[config.mk]
export PLATFORM = asap7
export DESIGN_NAME = hex_line_decoder
export DESIGN_NICKNAME = d
export VERILOG_FILES = /design/src/rtl/hex_line_decoder.sv
export SDC_FILE = /design/constraint.sdc
export NUM_CORES = 1
export LEC_CHECK = 0
export BUFFER_PORTS_ARGS = -buffer_cell BUFx4_ASAP7_75t_R
export CAP_MARGIN = 20
export CORE_MARGIN = 1
export CORE_UTILIZATION = 59
export CORNER = WC
export DETAILED_ROUTE_END_ITERATION = 16
export PLACE_DENSITY_LB_ADDON = 0.1
export REMOVE_ABC_BUFFERS = 1
export SLEW_MARGIN = 25
export SYNTH_ARGS = -nofsm -noshare
export SYNTH_HDL_FRONTEND = slang
export SYNTH_SLANG_ARGS = --single-unit
export TNS_END_PERCENT = 30
[constraint.sdc]
# times in ps, capacitances in fF
create_clock -name CLK -period 590 [get_ports CLK]
set_input_delay 59 -clock CLK [delete_from_list [all_inputs] [get_ports CLK]]
set_output_delay 59 -clock CLK [all_outputs]
set_load 3 [all_outputs]
[src/rtl/hex_line_decoder.sv]
// hex_line_decoder
//   Receive side of the inline debug print path. Consumes the ASCII byte stream
//   produced by a "%x\n" display and rebuilds the hex digits of each line into a
//   WIDTH-bit word, presented with error flags over a valid/ready handshake.
//
// Ports
//   CLK           clock, all state changes on the rising edge
//   RESET         synchronous active-high reset, wins over every other event
//   in_data       ASCII byte
//   in_valid      in_data valid
//   in_ready      byte accepted this cycle when in_valid is also high
//   out_data      decoded word (zero while out_valid is low)
//   out_bad_char  line held a byte that is not hex, CR or LF
//   out_overflow  line held more than MAXDIG hex digits
//   out_valid     out_data and flags valid
//   out_ready     consumer accepts the word
module hex_line_decoder #(
   parameter int unsigned WIDTH = 16
) (
   input  logic             CLK,
   input  logic             RESET,
   input  logic [7:0]       in_data,
   input  logic             in_valid,
   output logic             in_ready,
   output logic [WIDTH-1:0] out_data,
   output logic             out_bad_char,
   output logic             out_overflow,
   output logic             out_valid,
   input  logic             out_ready
);

   localparam int unsigned MAXDIG = (WIDTH + 3) / 4;
   localparam int unsigned CntW   = $clog2(MAXDIG + 2);

   localparam logic [CntW-1:0] MaxCnt = CntW'(MAXDIG);
   localparam logic [CntW-1:0] SatCnt = CntW'(MAXDIG + 1);

   localparam logic [7:0] AsciiCr = 8'h0D;
   localparam logic [7:0] AsciiLf = 8'h0A;

   typedef enum logic [1:0] {
      StIdle,
      StAccum,
      StEmit
   } state_e;

   state_e           state_q, state_d;
   logic [WIDTH-1:0] acc_q, acc_d;
   logic [CntW-1:0]  cnt_q, cnt_d;
   logic             bad_q, bad_d;
   logic             ovf_q, ovf_d;

   logic             is_hex;
   logic [3:0]       nib;
   logic [WIDTH+3:0] acc_shift;

   // ASCII hex digit decode.
   always_comb begin
      is_hex = 1'b0;
      nib    = 4'h0;
      if (in_data >= 8'h30 && in_data <= 8'h39) begin
         is_hex = 1'b1;
         nib    = 4'(in_data - 8'h30);
      end else if (in_data >= 8'h61 && in_data <= 8'h66) begin
         is_hex = 1'b1;
         nib    = 4'(in_data - 8'h57);
      end else if (in_data >= 8'h41 && in_data <= 8'h46) begin
         is_hex = 1'b1;
         nib    = 4'(in_data - 8'h37);
      end
   end

   // Oldest digits fall off the top; a partial top digit is truncated.
   assign acc_shift = {acc_q, nib};

   always_comb begin
      state_d = state_q;
      acc_d   = acc_q;
      cnt_d   = cnt_q;
      bad_d   = bad_q;
      ovf_d   = ovf_q;

      case (state_q)
         StIdle, StAccum: begin
            if (in_valid) begin
               if (is_hex) begin
                  acc_d = acc_shift[WIDTH-1:0];
                  if (cnt_q != SatCnt) begin
                     cnt_d = cnt_q + 1'b1;
                  end
                  if (cnt_q >= MaxCnt) begin
                     ovf_d = 1'b1;
                  end
                  state_d = StAccum;
               end else if (in_data == AsciiCr) begin
                  state_d = state_q;
               end else if (in_data == AsciiLf) begin
                  // A blank line in StIdle produces no word.
                  if (state_q == StAccum) begin
                     state_d = StEmit;
                  end
               end else begin
                  bad_d   = 1'b1;
                  state_d = StAccum;
               end
            end
         end
         StEmit: begin
            if (out_ready) begin
               acc_d   = '0;
               cnt_d   = '0;
               bad_d   = 1'b0;
               ovf_d   = 1'b0;
               state_d = StIdle;
            end
         end
         default: begin
            state_d = StIdle;
         end
      endcase
   end

   always_ff @(posedge CLK) begin
      if (RESET) begin
         state_q <= StIdle;
         acc_q   <= '0;
         cnt_q   <= '0;
         bad_q   <= 1'b0;
         ovf_q   <= 1'b0;
      end else begin
         state_q <= state_d;
         acc_q   <= acc_d;
         cnt_q   <= cnt_d;
         bad_q   <= bad_d;
         ovf_q   <= ovf_d;
      end
   end

   // All outputs come straight from registers; no input-to-output path.
   assign in_ready     = (state_q != StEmit);
   assign out_valid    = (state_q == StEmit);
   assign out_data     = out_valid ? acc_q : '0;
   assign out_bad_char = out_valid & bad_q;
   assign out_overflow = out_valid & ovf_q;

endmodule
== Yosys cells after proc, flatten, opt, wreduce, memory -nomap -nowiden ==
Cells that the tools add are included.
Cells by class
  bitwise operators: 2
  eq/ne operators: 16
  add/subtract/negate cells: 4
  $lt $le $gt $ge: 7
  mux-type cells: 33
  reduce and logical (&&, ||, !) cells: 11
Operator list (number)
  $mux W16: 4
  $pmux W16 S2: 1
  $eq A8 B4 Y1 const B: 2
  $ge A8 B7 Y1 const B: 2
  $le A8 B7 Y1 const B: 2
  $ne A2 B2 Y1 const B: 8
  $mux W2: 6
  $mux W3: 4
  $mux W4: 3
  $mux W1: 11
  $reduce_and A5 Y1: 2
  $ge A8 B6 Y1 const B: 1
  $le A8 B6 Y1 const B: 1
  $reduce_and A4 Y1: 2
  $sub A4 B3 Y4 const B: 2
  $ne A3 B3 Y1 const B: 2
  $pmux W3 S2: 1
  $reduce_and A6 Y1: 1
  $ne A4 B4 Y1 const B: 1
  $pmux W1 S2: 2
  $pmux W2 S2: 1
  $sub A4 B1 Y4 const B: 1
  $add A3 B1 Y3 const B: 1
  $ge A3 B3 Y1 const B: 1
  other kinds (8): 11
Word-level totals
  register bits: 23
  bits of input ports: 12
  logic and storage cells: 78
  output and inout bits: 20

== Depth between registers and ports, before layout ==
  word-level depth: 8
  gate-level depth with buffers: 8
  depth with buffers taken out: 5

== Worst setup path after synthesis ==
No wires, ideal clock.
  path kind: input -> register
  start point: in in_data[1]
  end point: reg acc_q[3]
  setup slack: 217.5 ps
  stages: 7
  data arrival time: 342.6 ps
  data required time: 560.1 ps
  buffers on the path: 2
  library setup time: 29.9 ps
  path through: BUFx6f > NOR3x1 > OR5x1 > OA21x2 > BUFx6f > OR3x1 > AOI21x1
On the way
  word-level cells in the longest chain between the ends: 8
  elaborated cells on any way between the ends: 23
  classes of those cells: add/sub (3); order compare (6); eq/ne (1); mux (9); reduce/logical (4)
RTL lines
  start, declared: RTL line 22  | input logic [7:0] in_data,
  $ge A8 B7 Y1 / $le A8 B7 Y1 (equally long branches): RTL line 67  | end else if (in_data >= 8'h41 && in_data <= 8'h46) begin
  $logic_and A1 B1 Y1: RTL line 67
  $mux W4: RTL line 67
  $mux W4: RTL line 64  | end else if (in_data >= 8'h61 && in_data <= 8'h66) begin
  $mux W4: RTL line 61  | if (in_data >= 8'h30 && in_data <= 8'h39) begin
  $mux W16: RTL line 86  | if (is_hex) begin
  $mux W16: RTL line 85  | if (in_valid) begin
  $pmux W16 S2: RTL line 83  | case (state_q)
  end signal, assigned: RTL line 126  | acc_q <= '0;
  end signal, assigned: RTL line 132  | acc_q <= acc_d;
  end, declared: RTL line 48  | logic [WIDTH-1:0] acc_q, acc_d;
Several ways; a longest one is shown, not always the timed one. The select of a mux whose other input is x is not followed.
A chain may end at the register's enable or synchronous reset.

== Final worst setup path ==
  start point: reg state_q[1]
  end point: out out_data[0]
On the way
  word-level cells in the longest chain between the ends: 2
RTL lines
  start, declared: RTL line 47  | state_e state_q, state_d;
  start signal, assigned: RTL line 125  | state_q <= StIdle;
  start signal, assigned: RTL line 131  | state_q <= state_d;
  $eq A2 B2 Y1: RTL line 141  | assign out_valid = (state_q == StEmit);
  $mux W16: RTL line 142  | assign out_data = out_valid ? acc_q : '0;
  end, declared: RTL line 25  | output logic [WIDTH-1:0] out_data,
No other way between the ends.

==> run summary <==
TritonCTS clock tree - done
Setup Buffers After CTS - 0
Reg power frac - 56.4%
Vert. Die Dim - 7.89 um
Clock Sinks - 23
slew margin rel. - 41.7%
fin crit share - 86.2%
num rows - 21
Largest delay share family, worst path - buffers and inverters
vias in the first global route - 1445
post-synthesis simple-gate area fraction - 36.9%
mean post-synth cell area - 0.121 um^2
Worst-Skew Late Latency - 72 ps
commonest non-fill, non-tap cell in the layout - BUFx4
DP HPWL - 272 um
worst slew pin tran - 187 ps
Vias per Instance - 6.41
Hold Crit Class - in2reg
layout cell share with drive strength beyond 1 - 33.8%
max-cap viol count - 0
Detail Route Antenna Nets - 0
r2r worst-path depth - 6
die outline area - 62.3 um^2
peak supply drop - 2170 uV
CTS buffer count - 3
CP max stage delay - 109 ps
setup_tns - 0 ps
DRC - 0
hold buffers post-CTS - 0
DR WL/cell - 1.49 um
CP endpoint kind - output port
Worst Hold Endpoint - state_q[1]
status - complete, no violations
I/O Buffers - 31
Worst path slowest cell - DFFHQNx1
Core Util, Final - 73.4%
sequential share of the synthesized area - 32.7%
total number of vias - 1519
GRT overflow - 0
Clk pwr share - 31.5%
Leakage Power - 0.348 uW
Buf+Inv Stages, Crit Path - 3
Setup violations, final - 0
Max FO, Critical Path - 23
adder-cell share of the synthesized area - 0%
Sw Pwr - 15.6 uW
clock buffer depth - 2
Die W - 7.89 um
Mapped Cells - 170
Worst-path clk slew - 60 ps
cell internal pwr - 49.8 uW
clk_skew - 6.59 ps
number of diodes - 0
HP Start - out_ready
Seq cells post-synth - 23
area delta synth->final - 18.4%
RSZ-0062 raised after global routing - no
drt pass-1 iters - 2
Pwr Density - 2710 nW/um^2
Post-CTS Resized - 0
first-pass GRT wire length - 617 um
max-slew violations - 0
RR Startpoint - state_q[1]
switch share - 23.7%
All-Layer GR Usage - 7.57%
Non-Filler Instances - 237
Gate power share - 12.1%
most frequent cells in the layout - 31 x BUFx4, 23 x OR3x1, 23 x DFFHQNx1, 21 x NOR2x1, 17 x AOI21x1
crit-path cells - INVx1 -> AND2x2 -> INVx2 -> NOR2x1 -> BUFx4
yosys warns - 1
R2R setup slack - 174 ps
CP arrival - 449 ps
Final nets - 208
xor/xnor share of the synthesized area - 0.782%
Final Hold Viols - 0
largest family of logic cells by synthesized area - simple AND/OR/NAND/NOR gates
Placed Cells - 233
Final GP Congestion - 0.489
H-tree levels - 1
I/O pins - 32
CP startpoint kind - flop
critical path class - reg2out
fillers - 180
routed wire length - 352 um
Max Clk Rate - 1970 MHz
initial DRC count - 15
pin count of the biggest net entering global routing - 24
min cycle time layout - 508 ps
CP required - 531 ps
worst hold path cell count - 3
Compound-Gate Fraction of Synth Area - 20.8%
mapped cell area - 20.5 um^2
core area - 33.1 um^2
reg2reg end - acc_q[5]
Initial Util - 62.0%
root buf cell - BUFx2
synth unique cells - 26
-- logic make-up after synthesis --
family | Yosys count
compound gates | 38
xor+xnor | 1
buf+inv | 26
flops | 23
simple gates | 82
-- stage by stage --
| step | setup slack (ps) | hold WS (ps) | area (um^2) | total power, uW |
|---|---|---|---|---|
| after floorplan | 116 | 50.3 | 19.3 | 42.9 |
| final | 81.5 | 34.8 | 24.3 | 65.8 |
| after global routing | 68.9 | 32.7 | 24.3 | 67.1 |
| after global placement | 148 | 85.8 | 23.9 | 46.4 |
| after detailed placement | 143 | 87.9 | 23.9 | 46.6 |
| after CTS | 88.7 | 32.8 | 24.3 | 65.7 |
-- cells in the mapped netlist --
library cell	count	area [um^2]
AND2x2	2	0.175
AOI21x1	17	1.98
AO32x1	1	0.117
OR5x1	1	0.117
BUFx3	2	0.175
BUFx6f	4	0.583
OR2x2	16	1.40
OR4x1	2	0.204
AO21x1	8	0.700
OAI21x1	2	0.233
NOR3x1	3	0.481
OA211x2	2	0.233
OA21x2	6	0.612
AND3x1	7	0.612
NOR2x1	21	1.84
INVx1	14	0.612
AOI211x1	1	0.175
AND4x1	2	0.204
NAND2x1	3	0.262
DFFHQNx1	23	6.71
AND5x1	1	0.117
NOR2x2	1	0.146
BUFx2	6	0.437
OR3x1	23	2.01
AOI221x1	1	0.204
XOR2x2	1	0.160
-- worst min-delay path, stage by stage --
cell	delay [ps]
BUFx4	28
NOR2x1	14
OA21x2	35
-- metal layers --
| metal | GRT usage, % | vias up | wire (um) |
|---|---|---|---|
| M4 | 2.50 | 18 | 29 |
| M6 | 0 | 0 | 0 |
| M2 | 17.1 | 792 | 139 |
| M3 | 15.6 | 84 | 172 |
| M7 | 0 | - | 0 |
| M5 | 1.44 | 0 | 10 |
| M1 | - | 625 | - |
-- sequential cells by signal, summed over array words and instances (netlist names) --
name     cells
acc_q       16
cnt_q        3
state_q      2
bad_q        1
ovf_q        1
-- worst max path at each step --
| stage | endpoint | slack [ps] | startpoint | cells after the start |
|---|---|---|---|---|
| after floorplan | cnt_q[1] | 116 | state_q[1] | 5 |
| after global placement | acc_q[0] | 148 | in_data[2] | 7 |
| after detailed placement | acc_q[0] | 143 | in_data[2] | 7 |
| after CTS | out_data[5] | 89 | state_q[1] | 5 |
| after global routing | out_data[13] | 69 | state_q[1] | 5 |
| final | out_data[0] | 82 | state_q[1] | 5 |
-- power by group through the flow --
| stage | Clock [uW] | Combinational, uW | Sequential, uW |
|---|---|---|---|
| global placement | 0 | 7.80 | 38.6 |
| CTS | 20.7 | 7.95 | 37.1 |
| finish | 20.7 | 7.99 | 37.1 |
| detailed placement | 0 | 7.95 | 38.6 |
| global route | 21.6 | 8.38 | 37.1 |
| floorplan | 0 | 4.31 | 38.6 |
-- final cells by class --
class / count / area [um^2] / share of cell area (%)
timing repair buffer: 33 / 3.31 / 13.6
sequential: 23 / 6.71 / 27.6
tap: 42 / 1.22 / 5.05
clock buffer: 4 / 0.423 / 1.74
inverter: 14 / 0.627 / 2.58
multi-input combinational: 121 / 12.0 / 49.4
No activity file was read; power rests on OpenSTA's default activity.
